--- config.mk ---
export PLATFORM = ihp-sg13g2
export DESIGN_NAME = lram_fifo
export DESIGN_NICKNAME = d
export VERILOG_FILES = /design/src/rtl/lram_fifo.sv
export SDC_FILE = /design/constraint.sdc
export NUM_CORES = 1
export LEC_CHECK = 0
export BUFFER_PORTS_ARGS = -buffer_cell sg13g2_buf_2
export CAP_MARGIN = 30
export CORE_MARGIN = 17
export CORE_UTILIZATION = 35
export DETAILED_ROUTE_END_ITERATION = 10
export PLACE_DENSITY = 0.62
export SYNTH_ARGS = -nofsm -noshare
export SYNTH_HDL_FRONTEND = slang
export SYNTH_SLANG_ARGS = --single-unit
--- constraint.sdc ---
create_clock -name clock -period 2.8 [get_ports clock]
set_input_delay 0.28 -clock clock [delete_from_list [all_inputs] [get_ports clock]]
set_output_delay 0.28 -clock clock [all_outputs]
set_load 0.1 [all_outputs]
--- src/rtl/lram_fifo.sv ---
// First-word-fall-through FIFO: DEPTH-entry LUT-RAM (async read, sync write)
// feeding one output register; total capacity DEPTH+1 words.
module lram_fifo #(
   parameter int unsigned WIDTH = 8,
   parameter int unsigned DEPTH = 64,
   parameter int unsigned AW    = $clog2(DEPTH)
) (
   input  logic             clock,
   input  logic             reset,
   input  logic             clear,
   input  logic             in_valid,
   output logic             in_ready,
   input  logic [WIDTH-1:0] in_data,
   output logic             out_valid,
   input  logic             out_ready,
   output logic [WIDTH-1:0] out_data,
   output logic [AW:0]      count
);

   localparam logic [AW:0] FULL = (AW+1)'(DEPTH + 1);

   logic [WIDTH-1:0] mem [DEPTH];
   logic [AW-1:0]    wr_ptr;
   logic [AW-1:0]    rd_ptr;
   logic             push;
   logic             pop;
   logic             mem_empty;
   logic             or_load;
   logic             mem_rd;
   logic             bypass;
   logic             mem_wr;
   logic [AW:0]      count_nxt;

   assign push      = in_valid & in_ready;
   assign pop       = out_valid & out_ready;
   // words in LUT-RAM = count minus the one held in the output register
   assign mem_empty = (count == {{AW{1'b0}}, out_valid});
   assign or_load   = ~out_valid | out_ready;
   assign mem_rd    = or_load & ~mem_empty;
   assign bypass    = or_load & mem_empty & push;
   assign mem_wr    = push & ~bypass & ~clear;

   always_comb begin
      count_nxt = count + {{AW{1'b0}}, push} - {{AW{1'b0}}, pop};
   end

   // storage has no reset: stale entries are never exposed past out_valid
   always_ff @(posedge clock) begin
      if (mem_wr) begin
         mem[wr_ptr] <= in_data;
      end
   end

   always_ff @(posedge clock or negedge reset) begin
      if (!reset) begin
         wr_ptr    <= '0;
         rd_ptr    <= '0;
         out_valid <= 1'b0;
         out_data  <= '0;
         count     <= '0;
         in_ready  <= 1'b1;
      end else if (clear) begin
         wr_ptr    <= '0;
         rd_ptr    <= '0;
         out_valid <= 1'b0;
         count     <= '0;
         in_ready  <= 1'b1;
      end else begin
         if (mem_wr) begin
            wr_ptr <= wr_ptr + 1'b1;
         end
         if (mem_rd) begin
            rd_ptr <= rd_ptr + 1'b1;
         end
         if (or_load) begin
            out_valid <= mem_rd | bypass;
            if (mem_rd) begin
               out_data <= mem[rd_ptr];
            end else if (bypass) begin
               out_data <= in_data;
            end
         end
         count    <= count_nxt;
         in_ready <= (count_nxt != FULL);
      end
   end

endmodule
--- ihp-sg13g2_excerpts/config.mk ---
# Some lines of ihp-sg13g2/config.mk
# A value set with ?= is a default, which the design's own settings replace.
export DONT_USE_CELLS += \
sg13g2_lgcp_1 \
sg13g2_sighold \
sg13g2_slgcp_1 \
sg13g2_dfrbp_2
export IO_PLACER_V ?= Metal2
export IO_PLACER_H ?= Metal3
export CORE_MARGIN ?= 17.5
export PLACE_DENSITY ?= 0.65
export MIN_ROUTING_LAYER    ?= Metal2
export MAX_ROUTING_LAYER    ?= Metal5
--- ihp-sg13g2_excerpts/tech.lef ---
# Some lines of ihp-sg13g2/lef/sg13g2_tech.lef
LAYER Metal1
  TYPE ROUTING ;
  DIRECTION HORIZONTAL ;
  PITCH 0.42 ;
  WIDTH 0.16 ;
END Metal1
LAYER Metal2
  TYPE ROUTING ;
  DIRECTION VERTICAL ;
  PITCH 0.48 ;
  WIDTH 0.20 ;
END Metal2
LAYER Metal3
  TYPE ROUTING ;
  DIRECTION HORIZONTAL ;
  PITCH 0.42 ;
  WIDTH 0.20 ;
END Metal3
LAYER Metal4
  TYPE ROUTING ;
  DIRECTION VERTICAL ;
  PITCH 0.48 ;
  WIDTH 0.20 ;
END Metal4
LAYER Metal5
  TYPE ROUTING ;
  DIRECTION HORIZONTAL ;
  PITCH 0.42 ;
  WIDTH 0.20 ;
END Metal5
# Some lines of ihp-sg13g2/lef/sg13g2_stdcell.lef
SITE CoreSite
  CLASS CORE ;
  SIZE 0.48 BY 3.78 ;
END CoreSite
--- ihp-sg13g2_excerpts/setRC.tcl ---
# Some lines of ihp-sg13g2/setRC.tcl
# Resistance in kohm and capacitance in pF, per um of wire. Final timing uses extracted values instead.
set_layer_rc -layer Metal2 -resistance 2.53519E-03 -capacitance 1.69121E-04
set_layer_rc -layer Metal3 -resistance 1.54329E-03 -capacitance 1.82832E-04
set_layer_rc -layer Metal4 -resistance 6.31424E-04 -capacitance 1.66454E-04
set_layer_rc -layer Metal5 -resistance 6.84051E-04 -capacitance 8.57431E-05
set_wire_rc -signal -resistance 2.07259E-03 -capacitance 1.73072E-04
set_wire_rc -clock -resistance 2.48603E-03 -capacitance 1.44812E-04
--- ihp-sg13g2_excerpts/cells.lib ---
/* Parts of the Liberty data used for synthesis and timing (excerpt, values as in the source).
   Cells: for some kinds of gate, the type with the most total area after synthesis (run 1). Some
   cells of the worst setup path after synthesis (run 1) are included. Some of that path's arcs have
   their delay table, with only the index points near the path's slews and loads. Where several
   tables fit an arc's edges, the slowest sets its delay; tables that set no delay on this path are
   left out. Further tables are examples, with their first few index points only. Everything else is
   left out. */
/* ihp-sg13g2/lib/sg13g2_stdcell_typ_1p20V_25C.lib */
library (sg13g2_stdcell_typ_1p20V_25C) {
  delay_model : table_lookup;
  capacitive_load_unit (1,pf);
  leakage_power_unit : "1pW";
  time_unit : "1ns";
  voltage_unit : "1V";
  input_threshold_pct_fall : 50;
  input_threshold_pct_rise : 50;
  nom_temperature : 25;
  nom_voltage : 1.2;
  output_threshold_pct_fall : 50;
  output_threshold_pct_rise : 50;
  slew_lower_threshold_pct_fall : 20;
  slew_lower_threshold_pct_rise : 20;
  slew_upper_threshold_pct_fall : 80;
  slew_upper_threshold_pct_rise : 80;
  operating_conditions (sg13g2_stdcell_typ_1p20V_25C) {
    process : 1;
    temperature : 25;
    voltage : 1.2;
  }
  lu_table_template (TIMING_DELAY_7x7ds1) {
    variable_1 : input_net_transition;
    variable_2 : total_output_net_capacitance;
  }
  power_lut_template (passive_POWER_7x1ds1) {
    variable_1 : input_transition_time;
  }
  cell (sg13g2_a21o_1) {
    area : 12.7008;
    pin (X) {
      direction : "output";
      function : "((A1*A2)+B1)";
      timing () {
        related_pin : "A2";
        timing_sense : positive_unate;
        timing_type : combinational;
        when : "!B1";
        cell_fall (TIMING_DELAY_7x7ds1) {
          index_1 ("0.0186, 0.0966, 0.174");
          index_2 ("0.001, 0.0234, 0.039");
          values ( \
            "0.100553, 0.165033, 0.201213", \
            "0.131804, 0.196942, 0.23306", \
            "0.153553, 0.220067, 0.256482" \
          );
        }
      }
    }
    pin (A1) {
      direction : "input";
      capacitance : 0.00271758;
    }
    pin (A2) {
      direction : "input";
      capacitance : 0.00280734;
    }
    pin (B1) {
      direction : "input";
      capacitance : 0.00263163;
    }
  }
  cell (sg13g2_and4_2) {
    area : 16.3296;
    pin (X) {
      direction : "output";
      function : "(A*B*C*D)";
      timing () {
        related_pin : "C";
        timing_sense : positive_unate;
        timing_type : combinational;
        cell_fall (TIMING_DELAY_7x7ds1) {
          index_1 ("0.0186, 0.0966, 0.174, 0.3294");
          index_2 ("0.001, 0.0468, 0.078");
          values ( \
            "0.0852265, 0.1525, 0.188285", \
            "0.126342, 0.194354, 0.230308", \
            "0.156907, 0.22674, 0.262706", \
            "0.202949, 0.277186, 0.313225" \
          );
        }
      }
    }
    pin (A) {
      direction : "input";
      capacitance : 0.00237367;
    }
    pin (B) {
      direction : "input";
      capacitance : 0.00249258;
    }
    pin (C) {
      direction : "input";
      capacitance : 0.00249039;
    }
    pin (D) {
      direction : "input";
      capacitance : 0.0024971;
    }
  }
  cell (sg13g2_buf_8) {
    area : 23.5872;
    cell_leakage_power : 692.69;
    pin (X) {
      direction : "output";
      function : "A";
      timing () {
        related_pin : "A";
        timing_sense : positive_unate;
        timing_type : combinational;
        cell_fall (TIMING_DELAY_7x7ds1) {
          index_1 ("0.0186, 0.0966, 0.174");
          index_2 ("0.001, 0.1872");
          values ( \
            "0.0630408, 0.128584", \
            "0.100198, 0.166951", \
            "0.124937, 0.193854" \
          );
        }
      }
    }
    pin (A) {
      direction : "input";
      capacitance : 0.00856578;
    }
  }
  cell (sg13g2_dfrbpq_1) {
    area : 48.9888;
    cell_leakage_power : 510.516;
    pin (Q) {
      direction : "output";
      function : "IQ";
      timing () {
        related_pin : "CLK";
        timing_sense : non_unate;
        timing_type : rising_edge;
        cell_rise (TIMING_DELAY_7x7ds1) {
          index_1 ("0.0186, 0.0966, 0.174");
          index_2 ("0.0648, 0.108");
          values ( \
            "0.336742, 0.456284", \
            "0.374646, 0.494267", \
            "0.400172, 0.519756" \
          );
        }
      }
    }
    pin (CLK) {
      direction : "input";
      capacitance : 0.00276968;
      internal_power () {
        rise_power (passive_POWER_7x1ds1) {
          index_1 ("0.0186, 0.0966, 0.174");
          values ( \
            "0.0110468, 0.0106605, 0.0106869" \
          );
        }
      }
    }
    pin (D) {
      direction : "input";
      capacitance : 0.00141962;
    }
    pin (RESET_B) {
      direction : "input";
      capacitance : 0.00508666;
    }
    ff (IQ,IQN) {
      clear : "RESET_B'";
      clocked_on : "CLK";
      next_state : "D";
    }
  }
  cell (sg13g2_mux2_1) {
    area : 18.144;
    cell_leakage_power : 246.339;
    pin (X) {
      direction : "output";
      function : "(!S*A0)+(S*A1)";
      timing () {
        related_pin : "S";
        timing_sense : negative_unate;
        timing_type : combinational;
        when : "(A0 * !A1)";
        cell_rise (TIMING_DELAY_7x7ds1) {
          index_1 ("0.0186, 0.0966, 0.174");
          index_2 ("0.001, 0.0234, 0.039");
          values ( \
            "0.115562, 0.184804, 0.228487", \
            "0.148863, 0.218209, 0.261906", \
            "0.169573, 0.238893, 0.282511" \
          );
        }
      }
    }
    pin (A0) {
      direction : "input";
      capacitance : 0.00278055;
    }
    pin (A1) {
      direction : "input";
      capacitance : 0.00288461;
    }
    pin (S) {
      direction : "input";
      capacitance : 0.00505031;
    }
  }
  cell (sg13g2_nand2_2) {
    area : 10.8864;
    pin (Y) {
      direction : "output";
      function : "!(A*B)";
      timing () {
        related_pin : "B";
        timing_sense : negative_unate;
        timing_type : combinational;
        cell_fall (TIMING_DELAY_7x7ds1) {
          index_1 ("0.0186, 0.0966");
          index_2 ("0.001, 0.0468, 0.078");
          values ( \
            "0.0335398, 0.133185, 0.199677", \
            "0.0573555, 0.170153, 0.237361" \
          );
        }
      }
    }
    pin (A) {
      direction : "input";
      capacitance : 0.00559162;
    }
    pin (B) {
      direction : "input";
      capacitance : 0.00571313;
    }
  }
  cell (sg13g2_nor3_2) {
    area : 16.3296;
    pin (Y) {
      direction : "output";
      function : "!(A+B+C)";
      timing () {
        related_pin : "C";
        timing_sense : negative_unate;
        timing_type : combinational;
        cell_fall (TIMING_DELAY_7x7ds1) {
          index_1 ("0.0186, 0.0966, 0.174");
          index_2 ("0.001, 0.0468, 0.078");
          values ( \
            "0.0219158, 0.0750388, 0.109612", \
            "0.0433905, 0.121461, 0.158881", \
            "0.0543906, 0.156197, 0.200116" \
          );
        }
      }
    }
    pin (A) {
      direction : "input";
      capacitance : 0.00575969;
    }
    pin (B) {
      direction : "input";
      capacitance : 0.0057518;
    }
    pin (C) {
      direction : "input";
      capacitance : 0.00557185;
    }
  }
}
# ---- After elaboration in Yosys (flattened, before gate mapping)
# Memory sizes are Yosys's and may differ from the RTL's.
# Index checks and enable logic that the tools add are counted.
dict set report word_totals {
  regBits 29
  ramBits 512
  output_inout_bits 17
  wordCells 43
  n_memories 1
}
dict set report op_classes {
  addsub 4
  eq_ne 2
  mux 12
  n_bitwise 13
  reduce_logical 5
}
# memory depth width rd rd_ports_with_merged_regs wr line_no
set memory_table {}
lappend memory_table {mem 64 8 1 0 1 22} ;# logic [WIDTH-1:0] mem [DEPTH];
# cell count
set op_table {}
lappend op_table {{$mux W6} 4}
lappend op_table {{$mux W8} 2}
lappend op_table {{$add A6 B1 Y6 const B} 2}
lappend op_table {{$reduce_bool A2 Y1} 4}
lappend op_table {{$add A7 B1 Y7} 1}
lappend op_table {{$and A1 B1 Y1} 7}
lappend op_table {{$eq A7 B1 Y1} 1}
lappend op_table {{$mux W7} 1}
lappend op_table {{$ne A7 B7 Y1 const B} 1}
lappend op_table {{$sub A7 B1 Y7} 1}
lappend op_table {{$mux W1} 5}
lappend op_table {{$not A1 Y1} 4}
lappend op_table {{$reduce_and A3 Y1} 1}
lappend op_table {{$or A1 B1 Y1} 2}

# ---- Logic depth before layout (Yosys ltp)
# Gate-level depths: netlist (run 1).
dict set report logic_depth {
  word_depth 9
  depth_mapped 11
  mapped_depth_nobuf 6
}

# ---- Worst setup path after synthesis (run 1)
# No wires, ideal clock.
dict set report synth_timing {
  kind {reg2reg}
  start {register count[3]}
  end {memory mem[40][0]}
  setup_ns 0.118
  arrival_time_ns 1.650
  path_slack_ns 1.033
  stages_incl_launch_ff 12
  period_less_slack_ns 1.767
  cell_sequence {dfrbpq_1 buf_4 nor3_2 and4_2 buf_8 a21o_1 buf_8 nor4_2 buf_8 nand2_2 buf_8 mux2_1}
}
dict set report synth_via {
  elab_chain_cells 8
}
# item line_no
set synth_rtl {}
lappend synth_rtl {{start, declared} 17} ;# output logic [AW:0] count
lappend synth_rtl {{start signal, assigned} 83} ;# count <= count_nxt;
lappend synth_rtl {{$eq A7 B1 Y1} 37} ;# assign mem_empty = (count == {{AW{1'b0}}, out_valid});
lappend synth_rtl {{$and A1 B1 Y1 (2 in a row)} 40} ;# assign bypass = or_load & mem_empty & push;
lappend synth_rtl {{$not A1 Y1} 41} ;# assign mem_wr = push & ~bypass & ~clear;
lappend synth_rtl {{$and A1 B1 Y1 (2 in a row)} 41}
lappend synth_rtl {{$mux W1} 49} ;# if (mem_wr) begin
lappend synth_rtl {{$mux W1 (implied by the code)} 50} ;# mem[wr_ptr] <= in_data;
lappend synth_rtl {{end, declared} 22}
# Every way passes these cells.

# ---- Worst setup path in the final report (run 1)
dict set report layout_timing {
  start {register rd_ptr[2]}
  end {register out_data[6]}
}
dict set report layout_via {
  elab_chain_cells 2
}
# item line_no
set layout_rtl {}
lappend layout_rtl {{start, declared} 24} ;# logic [AW-1:0] rd_ptr;
lappend layout_rtl {{start signal, assigned} 73} ;# rd_ptr <= rd_ptr + 1'b1;
lappend layout_rtl {{$mem_v2 Z64 W8} --}
lappend layout_rtl {{$mux W8} 77} ;# if (mem_rd) begin
lappend layout_rtl {{end signal, assigned} 78} ;# out_data <= mem[rd_ptr];
lappend layout_rtl {{end signal, assigned} 80} ;# out_data <= in_data;
lappend layout_rtl {{end, declared} 16} ;# output logic [WIDTH-1:0] out_data,
# Every way passes these cells.
# A chain may end at the register's enable or synchronous reset.

# ---- The excerpt's cells in the synthesized netlist (run 1)
# cell_type count total_area_um2
set synth_cell_usage {}
lappend synth_cell_usage {dfrbpq_1 541 26502.9}
lappend synth_cell_usage {mux2_1 583 10578.0}
lappend synth_cell_usage {buf_8 84 1981.3}
lappend synth_cell_usage {nand2_2 32 348.4}
lappend synth_cell_usage {nor3_2 2 32.7}
lappend synth_cell_usage {a21o_1 2 25.4}
lappend synth_cell_usage {and4_2 1 16.3}
lappend synth_cell_usage {{other types (33)} 604 9019.1}
lappend synth_cell_usage {total 1849 48504.1}

# ---- Cell delays on the worst setup path before layout (run 1)
# No wires, ideal clock.
dict set report synth_launch {
  kind {reg2reg}
  launch_clock_arrival_ns 0.0000
}
# cell_type pins edges in_slew_ns output_load_pF arc_delay_ns t_out_ns
set synth_arcs {}
lappend synth_arcs {dfrbpq_1 CLK->Q rise->rise 0.0000 0.1039 0.4358 0.4358}
lappend synth_arcs {buf_4 A->X rise->rise 0.4256 0.0170 0.2210 0.6567}
lappend synth_arcs {nor3_2 C->Y rise->fall 0.0523 0.0112 0.0454 0.7021}
lappend synth_arcs {and4_2 C->X fall->fall 0.1051 0.0084 0.1408 0.8429}
lappend synth_arcs {buf_8 A->X fall->fall 0.0326 0.0377 0.0827 0.9255}
lappend synth_arcs {a21o_1 A2->X fall->fall 0.0300 0.0084 0.1265 1.0520}
lappend synth_arcs {buf_8 A->X fall->fall 0.0436 0.0214 0.0822 1.1342}
lappend synth_arcs {nor4_2 D->Y fall->rise 0.0244 0.0087 0.1108 1.2451}
lappend synth_arcs {buf_8 A->X rise->rise 0.1390 0.0476 0.1260 1.3710}
lappend synth_arcs {nand2_2 B->Y rise->fall 0.0418 0.0084 0.0574 1.4284}
lappend synth_arcs {buf_8 A->X fall->fall 0.0644 0.0400 0.0987 1.5272}
lappend synth_arcs {mux2_1 S->X fall->rise 0.0318 0.0014 0.1225 1.6496}
dict set report synth_path_end {
  arrival_time_ns 1.6496
  required_time_ns 2.6822
  path_slack_ns 1.0325
}

==> reports/results.ini, run 1 <==
[run_status]
status = finished, violations left
violations = fanout limit

[critical_path]
arrival_ns = 2.20
path_max_fanout = 8
cp_top_family = buffers and inverters
cp.required_ns = 2.99
worst_path_largest_cell_delay_ns = 0.44
critPathBufInv = 3
critical-path-slowest-cell = dfrbpq_1
crit_top_cell = mux4_1
cp-end-kind = flip-flop
worstSetupPathType = flip-flop to flip-flop
cp_cell_sequence = buf_8 > buf_1 > buf_2 > mux4_1 > mux4_1 > a21oi_1 > a221oi_1
critPathLaunchType = flip-flop

[floorplanning]
coreArea_um2 = 136000
die_x_um = 406
ioPinCount = 30
die_height_um = 406
start_util = 0.356
floorplan.rows = 97
dieArea_um2 = 165000
n_tap_cell = 0

[place]
hpwlAfterDp_mm = 69.4
post-place-ws_ns = 0.749
numPortBuffers = 29
placed_area_um2 = 50700
place.gp.congestion = 0.460

[synthesis]
netlist_area_um2 = 48500
ys_types = 40
syn_avg_cell_area_um2 = 26.2
synth_seq_area_share = 0.546
netlist_instances = 1849
yosysWarnings = 1
synth_top_area_share = 0.546
synth_seq_cells = 541
synth.area.top_cells = dfrbpq_1, mux2_1, mux4_1
yosys.area.top_type = dfrbpq_1

[sta]
finClkSkew_ns = 0.00909
worstMarginPinSlew_ns = 0.561
setup_viol = 0
drv_fanout = 1
drv_slew = 0
timing.final.crit_share = 0.716
setup_slack_ns = 0.795
holdWs_ns = 0.164
max_slew_margin = 0.776
hold_viol = 0
fin_tns_setup_ns = 0
fin_crit_ns = 2.01
max_freq_mhz = 499
rsz0062_at_grt = false

[cts]
postCtsSetupBuffers = 0
cts_resized = 0
clock_latency_ns = 0.33
cts_tree = done
cts_root_buf = buf_16
htreeDepth = 4
numCtsBuffers = 85
clk_path_buf_depth = 3
clkTransAtPathRegs_ns = 0.02
cts_sinks = 541
cts_hold_buf = 0

[final_layout]
final_net_count = 2458
drive_gt1_frac = 0.0916
final_common_cell = mux2_1
area_delta_synth_final_pct = 13.6
n_antenna_cell = 0
postLayoutCellArea_um2 = 55100
most-common-layout-cells = mux2_1, dfrbpq_1, tiehi

[global_routing]
grt_pass1_vias = 16900
overflow = 0
grt.total_usage = 0.0733
grt_start_max_net_pins = 17
grt_pass1_wl_mm = 138
grt_antenna_before_repair = 0

[power]
power_uw = 22200
powerDensity_nw_per_um2 = 403
ir_worst_vdd_mv = 6.66
p_leak_uw = 5.44

[routing]
first_pass_iters = 5
vias = 15500
via_per_inst = 6.33
route.metal4.wl_mm = 2.24
drtAntennaViolNets = 0
wirelength_mm = 93.7
drtIter0Drc = 738
wire_per_inst_um = 38.2
drcViolationCount = 0
metal3_length_mm = 43.3
wl_metal2_mm = 48.1

[run]
drv_cap = 0

[worst_hold_path]
hold_path_class = primary input to asynchronous set/reset pin

[stage by stage]
stage               std cells  utilization
floorplan                2360            -
global placement         2358        0.372
detailed placement       2358        0.372
CTS                      2456        0.405
global route             2456        0.405
finish                   2456        0.405
[cells by family after synthesis]
| family | count (synthesis) | share of synthesized area |
|---|---|---|
| XOR/XNOR | 22 | 0.00658 |
| flip-flops | 541 | 0.546 |
| multiplexers | 698 | 0.308 |
| other | 1 | 0.000150 |
| AND/OR/NAND/NOR | 297 | 0.0585 |
| buffers and inverters | 230 | 0.0671 |
| AO/OA/AOI/OAI | 60 | 0.0129 |
[report_power, final]
group          internal, uW  switching [uW]
logic                  1850            1720
registers             11000             183
clock network          5050            2420
[sequential cells by signal (all words and copies together) (netlist names)]
name	cells
mem	512
out_data	8
count	7
rd_ptr	6
wr_ptr	6
in_ready	1
out_valid	1
[area by class of cell]
cell class | instances | area [um^2]
inverters | 16 | 90.7
repair buffers | 212 | 1640
flip-flops and latches | 541 | 26500
fillers | 7819 | 81100
multi-input cells | 1077 | 18700
tie cells | 512 | 3720
clock buffers | 98 | 4420
[worst paths after layout]
check                                      start                 endpoint  slack [ns]  cells past startpoint
setup / recovery           rd_ptr[2]$_DFFE_PN0P_  out_data[6]$_DFFE_PN0P_        0.79                      7
hold / removal                             reset       count[5]$_DFF_PN0_        0.16                      1
setup reg to reg           rd_ptr[2]$_DFFE_PN0P_  out_data[6]$_DFFE_PN0P_        0.79                      7
hold reg to reg              mem[0][3]$_DFFE_PP_      mem[0][3]$_DFFE_PP_        0.31                      1
max in group asynchronous                  reset    rd_ptr[4]$_DFFE_PN0P_        2.02                      3
min in group clock                    in_data[3]      mem[7][3]$_DFFE_PP_        0.23                      2
[cells in the mapped netlist]
cell,instances
xor2_1,7
a21oi_1,13
buf_8,84
or3_1,2
nand2_1,34
nor4_2,4
and4_1,1
or4_1,2
buf_2,26
and3_1,4
a21o_1,2
nor4_1,12
nand4_1,18
nor3_2,2
buf_4,21
nor2_1,56
buf_16,1
mux4_1,115
xnor2_1,15
nor2b_1,11
nor2b_2,2
a22oi_1,7
nor2_2,34
and4_2,1
nand3_1,17
buf_1,82
or2_1,5
nand3b_1,4
inv_2,2
o21ai_1,27
dfrbpq_1,541
nor3_1,24
nand2_2,32
a221oi_1,9
a21oi_2,2
nand2b_1,21
inv_1,14
tiehi,1
mux2_1,583
and2_1,11
[metal layers]
layer   share of wire  GRT usage  vias up
Metal2           0.51      0.173     7370
Metal1              -          -     7891
Metal4          0.024    0.00230        9
Metal5         0.0011   0.000164        -
Metal3           0.46      0.123      274
Power figures use the tool's default switching activity.
==> run 2, diff against run 1 <==
==> constraint.sdc (replaced) <==
create_clock -name clock -period 2.03 [get_ports clock]
set_input_delay 0.203 -clock clock [delete_from_list [all_inputs] [get_ports clock]]
set_output_delay 0.203 -clock clock [all_outputs]
set_load 0.1 [all_outputs]
==> reports/results.ini, run 2 (same netlist as run 1, synthesis figures left out) <==
[cts]
cts_root_buf = buf_16
htreeDepth = 4
clk_path_buf_depth = 3
cts_sinks = 541
cts_resized = 0
cts_tree = done
postCtsSetupBuffers = 0
numCtsBuffers = 85
clock_latency_ns = 0.34
clkTransAtPathRegs_ns = 0.03
cts_hold_buf = 0

[final_layout]
largest_reg_flops = 512
nFillCells = 7850
multi_input_area_um2 = 18700
fin_cells = 2497
regArea_um2 = 26500
final_net_count = 2499
drive_gt1_frac = 0.113
reg.largest.list = mem: 512 flops, out_data: 8 flops, count: 7 flops
final_common_cell = mux2_1
area_delta_synth_final_pct = 14.7
regMostFlops = mem
most-common-layout-cells = mux2_1, dfrbpq_1, tiehi
n_antenna_cell = 0

[critical_path]
arrival_ns = 2.05
r2r_slack_ns = 0.18
cp-end-kind = flip-flop
critical-path-slowest-cell = dfrbpq_1
worstSetupPathType = flip-flop to flip-flop
worst_path_largest_cell_delay_ns = 0.33
critPathLaunchType = flip-flop
cp.required_ns = 2.23
critPathBufInv = 3
path_max_fanout = 7
cp_cell_sequence = buf_2 > buf_2 > mux4_1 > mux4_1 > inv_1 > a21oi_1 > nand4_1 > o21ai_1
cp_top_family = buffers and inverters

[global_routing]
grt_start_max_net_pins = 17
grt_antenna_before_repair = 0
overflow = 0
grt_pass1_wl_mm = 139
grt_pass1_vias = 17000
grt.total_usage = 0.0742

[routing]
vias = 15600
first_pass_iters = 5
wire_per_inst_um = 37.9
drtAntennaViolNets = 0
via_per_inst = 6.23
drtIter0Drc = 844
drcViolationCount = 0
wirelength_mm = 94.7

[sta]
max_slew_margin = 0.829
setup_slack_ns = 0.184
worstMarginPinSlew_ns = 0.428
rsz0062_at_grt = false
drv_fanout = 1
timing.final.crit_share = 0.909
fin_crit_ns = 1.85
fin_tns_setup_ns = 0
setup_viol = 0
finClkSkew_ns = 0.0115
drv_slew = 0
max_freq_mhz = 542
hold_viol = 0

[floorplanning]
die_x_um = 406
start_util = 0.356
ioPinCount = 30
dieArea_um2 = 165000
die_height_um = 406
floorplan.rows = 97
n_tap_cell = 0
coreArea_um2 = 136000

[run]
drv_cap = 0

[worst_hold_path]
hold_path_class = primary input to asynchronous set/reset pin

[run_status]
status = finished, violations left
violations = fanout limit

[power]
power_uw = 30700
ir_worst_vdd_mv = 15.8
p_leak_uw = 5.40
powerDensity_nw_per_um2 = 552

[place]
dpl.cell_count = 2399
hpwlAfterDp_mm = 70.1
post-place-ws_ns = 0.179
place.gp.congestion = 0.486
numPortBuffers = 29

[run 2: cell types whose count changed in the layout (fill, tap and decap cells not counted), sizes merged]
cell  delta
buf     +41
[run 2: final timing paths]
kind,start,to,depth (start not counted)
min in group clock,in_data[1],mem[55][1]$_DFFE_PP_,2
max in group asynchronous,reset,wr_ptr[2]$_DFFE_PN0P_,3
max,rd_ptr[2]$_DFFE_PN0P_,out_data[5]$_DFFE_PN0P_,8
min,reset,count[4]$_DFF_PN0_,1
min reg2reg,mem[59][4]$_DFFE_PP_,mem[59][4]$_DFFE_PP_,1
max reg2reg,rd_ptr[2]$_DFFE_PN0P_,out_data[5]$_DFFE_PN0P_,8
[run 2: cell type report]
type	instances	share of cell area
repair buffers	253	0.0391
tie cells	512	0.0668
flip-flops and latches	541	0.476
clock buffers	98	0.0795
multi-input cells	1077	0.337
inverters	16	0.00163
[run 2: through the flow]
step / hold slack (ns) / instance area, um^2 / util
floorplan: 0.297 / 52200 / -
global placement: 0.297 / 51200 / 0.376
detailed placement: 0.309 / 51200 / 0.376
CTS: 0.0566 / 55700 / 0.409
global route: 0.0567 / 55700 / 0.409
finish: 0.118 / 55700 / 0.409
[run 2: power by group]
| group | switching [uW] | internal, uW | total, uW |
|---|---|---|---|
| Sequential | 249 | 15100 | 15400 |
| Combinational | 2390 | 2640 | 5030 |
| Clock | 3330 | 6970 | 10300 |
| Total | 5970 | 24700 | 30700 |
[run 2: layer usage]
metal,routed length [um],part of all wire,GRT usage
Metal2,48800,0.52,0.173
Metal4,2050,0.022,0.00129
Metal5,146,0.0015,0
Metal3,43700,0.46,0.126
==> run 3, diff against run 2 <==
--- a/config.mk
+++ b/config.mk
@@ -9,6 +9,7 @@
 export CAP_MARGIN = 30
 export CORE_MARGIN = 17
 export CORE_UTILIZATION = 35
+export CTS_BUF_LIST = sg13g2_buf_4
 export DETAILED_ROUTE_END_ITERATION = 10
 export PLACE_DENSITY = 0.62
 export SYNTH_ARGS = -nofsm -noshare
==> reports/results.ini, run 3 (same netlist as run 1, synthesis figures left out) <==
[critical_path]
path_max_fanout = 7
cp.required_ns = 2.45
critPathLaunchType = flip-flop
arrival_ns = 2.27
startpoint = rd_ptr[2]$_DFFE_PN0P_
worstSetupPathType = flip-flop to flip-flop
cp-end-kind = flip-flop
r2r-start = rd_ptr[2]$_DFFE_PN0P_

[worst_hold_path]
hold_path_class = primary input to flip-flop
min-delay-start = in_data[6]

[floorplanning]
floorplan.rows = 97
start_util = 0.356
die_height_um = 406
ioPinCount = 30
n_tap_cell = 0
dieArea_um2 = 165000
coreArea_um2 = 136000
die_x_um = 406

[routing]
wire_per_inst_um = 36.6
drtIter0Drc = 901
wl_metal2_mm = 49.1
drtAntennaViolNets = 0
drcViolationCount = 0
first_pass_iters = 5
wirelength_mm = 95.1
route.metal4.wl_mm = 2.06
via_per_inst = 6.07
metal3_length_mm = 43.8
vias = 15800

[cts]
postCtsSetupBuffers = 0
clock_latency_ns = 0.55
clk_path_buf_depth = 3
htreeDepth = 4
cts_hold_buf = 9
cts_sinks = 541
cts_resized = 0
cts_root_buf = buf_4
clkTransAtPathRegs_ns = 0.05
cts_tree = done
numCtsBuffers = 114

[global_routing]
grtUsagemetal2 = 0.176
use_metal3 = 0.126
grt_pass1_wl_mm = 139
gr-usage-metal4 = 0.00126
grt.total_usage = 0.0745
grt_pass1_vias = 17200
grt_start_max_net_pins = 17
overflow = 0
grt_antenna_before_repair = 1
top_usage_layer = Metal2

[power]
ir_worst_vdd_mv = 15.8
powerDensity_nw_per_um2 = 475
p_leak_uw = 5.43
power_uw = 25500

[sta]
finClkSkew_ns = 0.0260
timing.final.crit_share = 0.913
fin_tns_setup_ns = 0
rsz0062_at_grt = false
fin_crit_ns = 1.85
max_slew_margin = 0.829
drv_fanout = 1
setup_slack_ns = 0.176
worstMarginPinSlew_ns = 0.428
max_freq_mhz = 539
holdWs_ns = 0.0711
drv_slew = 0
hold_viol = 0
setup_viol = 0

[run_status]
status = finished, violations left
violations = fanout limit

[final_layout]
regMostFlops = mem
drive_gt1_frac = 0.127
final_net_count = 2538
n_antenna_cell = 0
nFillCells = 8086
reg.largest.list = mem: 512 flops, out_data: 8 flops, count: 7 flops
multi_input_area_um2 = 18700
final_common_cell = mux2_1
area_delta_synth_final_pct = 10.5
largest_reg_flops = 512
most-common-layout-cells = mux2_1, dfrbpq_1, tiehi
regArea_um2 = 26500

[place]
place.gp.congestion = 0.486
numPortBuffers = 29
post-place-ws_ns = 0.179
hpwlAfterDp_mm = 70.1

[run]
drv_cap = 0

run 3: cell count changes in the layout (fill, tap and decap cells not counted), sizes merged:
cell / before / now
inv: 16 / 73
buf: 351 / 382
dlygate4sd3: 0 / 10
run 3: layout make-up:
| cell class | instances | area share |
|---|---|---|
| clock buffer | 129 | 0.0349 |
| clock inverter | 57 | 0.00657 |
| inverter | 16 | 0.00169 |
| multi-input combinational | 1077 | 0.350 |
| sequential | 541 | 0.494 |
| tie | 512 | 0.0693 |
| timing repair buffer | 263 | 0.0437 |
run 3: worst paths after layout:
check	end	slack, ns	cells past startpoint
hold reg to reg	mem[3][6]$_DFFE_PP_	0.32	1
min in group asynchronous	count[2]$_DFF_PN0_	0.27	2
setup reg to reg	out_data[5]$_DFFE_PN0P_	0.18	8
max in group asynchronous	wr_ptr[2]$_DFFE_PN0P_	1.23	4
setup / recovery	out_data[5]$_DFFE_PN0P_	0.18	8
hold / removal	mem[16][6]$_DFFE_PP_	0.07	3
run 3: worst max-delay path, cell delays in order, from the launching register on:
cell and delay (ns):
dfrbpq_1 0.34, buf_2 0.22, buf_2 0.19, mux4_1 0.21
mux4_1 0.23, inv_1 0.10, a21oi_1 0.16, nand4_1 0.19
o21ai_1 0.07
run 3: report_power, final:
part | total [uW] | switching, uW | internal, uW
registers | 15300 | 244 | 15100
clock network | 5130 | 2700 | 2430
logic | 5050 | 2400 | 2650
run 3: layer usage:
metal	share of wire	vias up
Metal5	0.00086	-
Metal4	0.022	11
Metal3	0.46	281
Metal2	0.52	7335
Metal1	-	8124
run 3: through the flow:
step	std cells	util	instance area (um^2)
CTS	2594	0.393	53600
detailed placement	2399	0.376	51200
finish	2595	0.394	53600
global route	2595	0.394	53600
global placement	2399	0.376	51200
floorplan	2360	-	52200
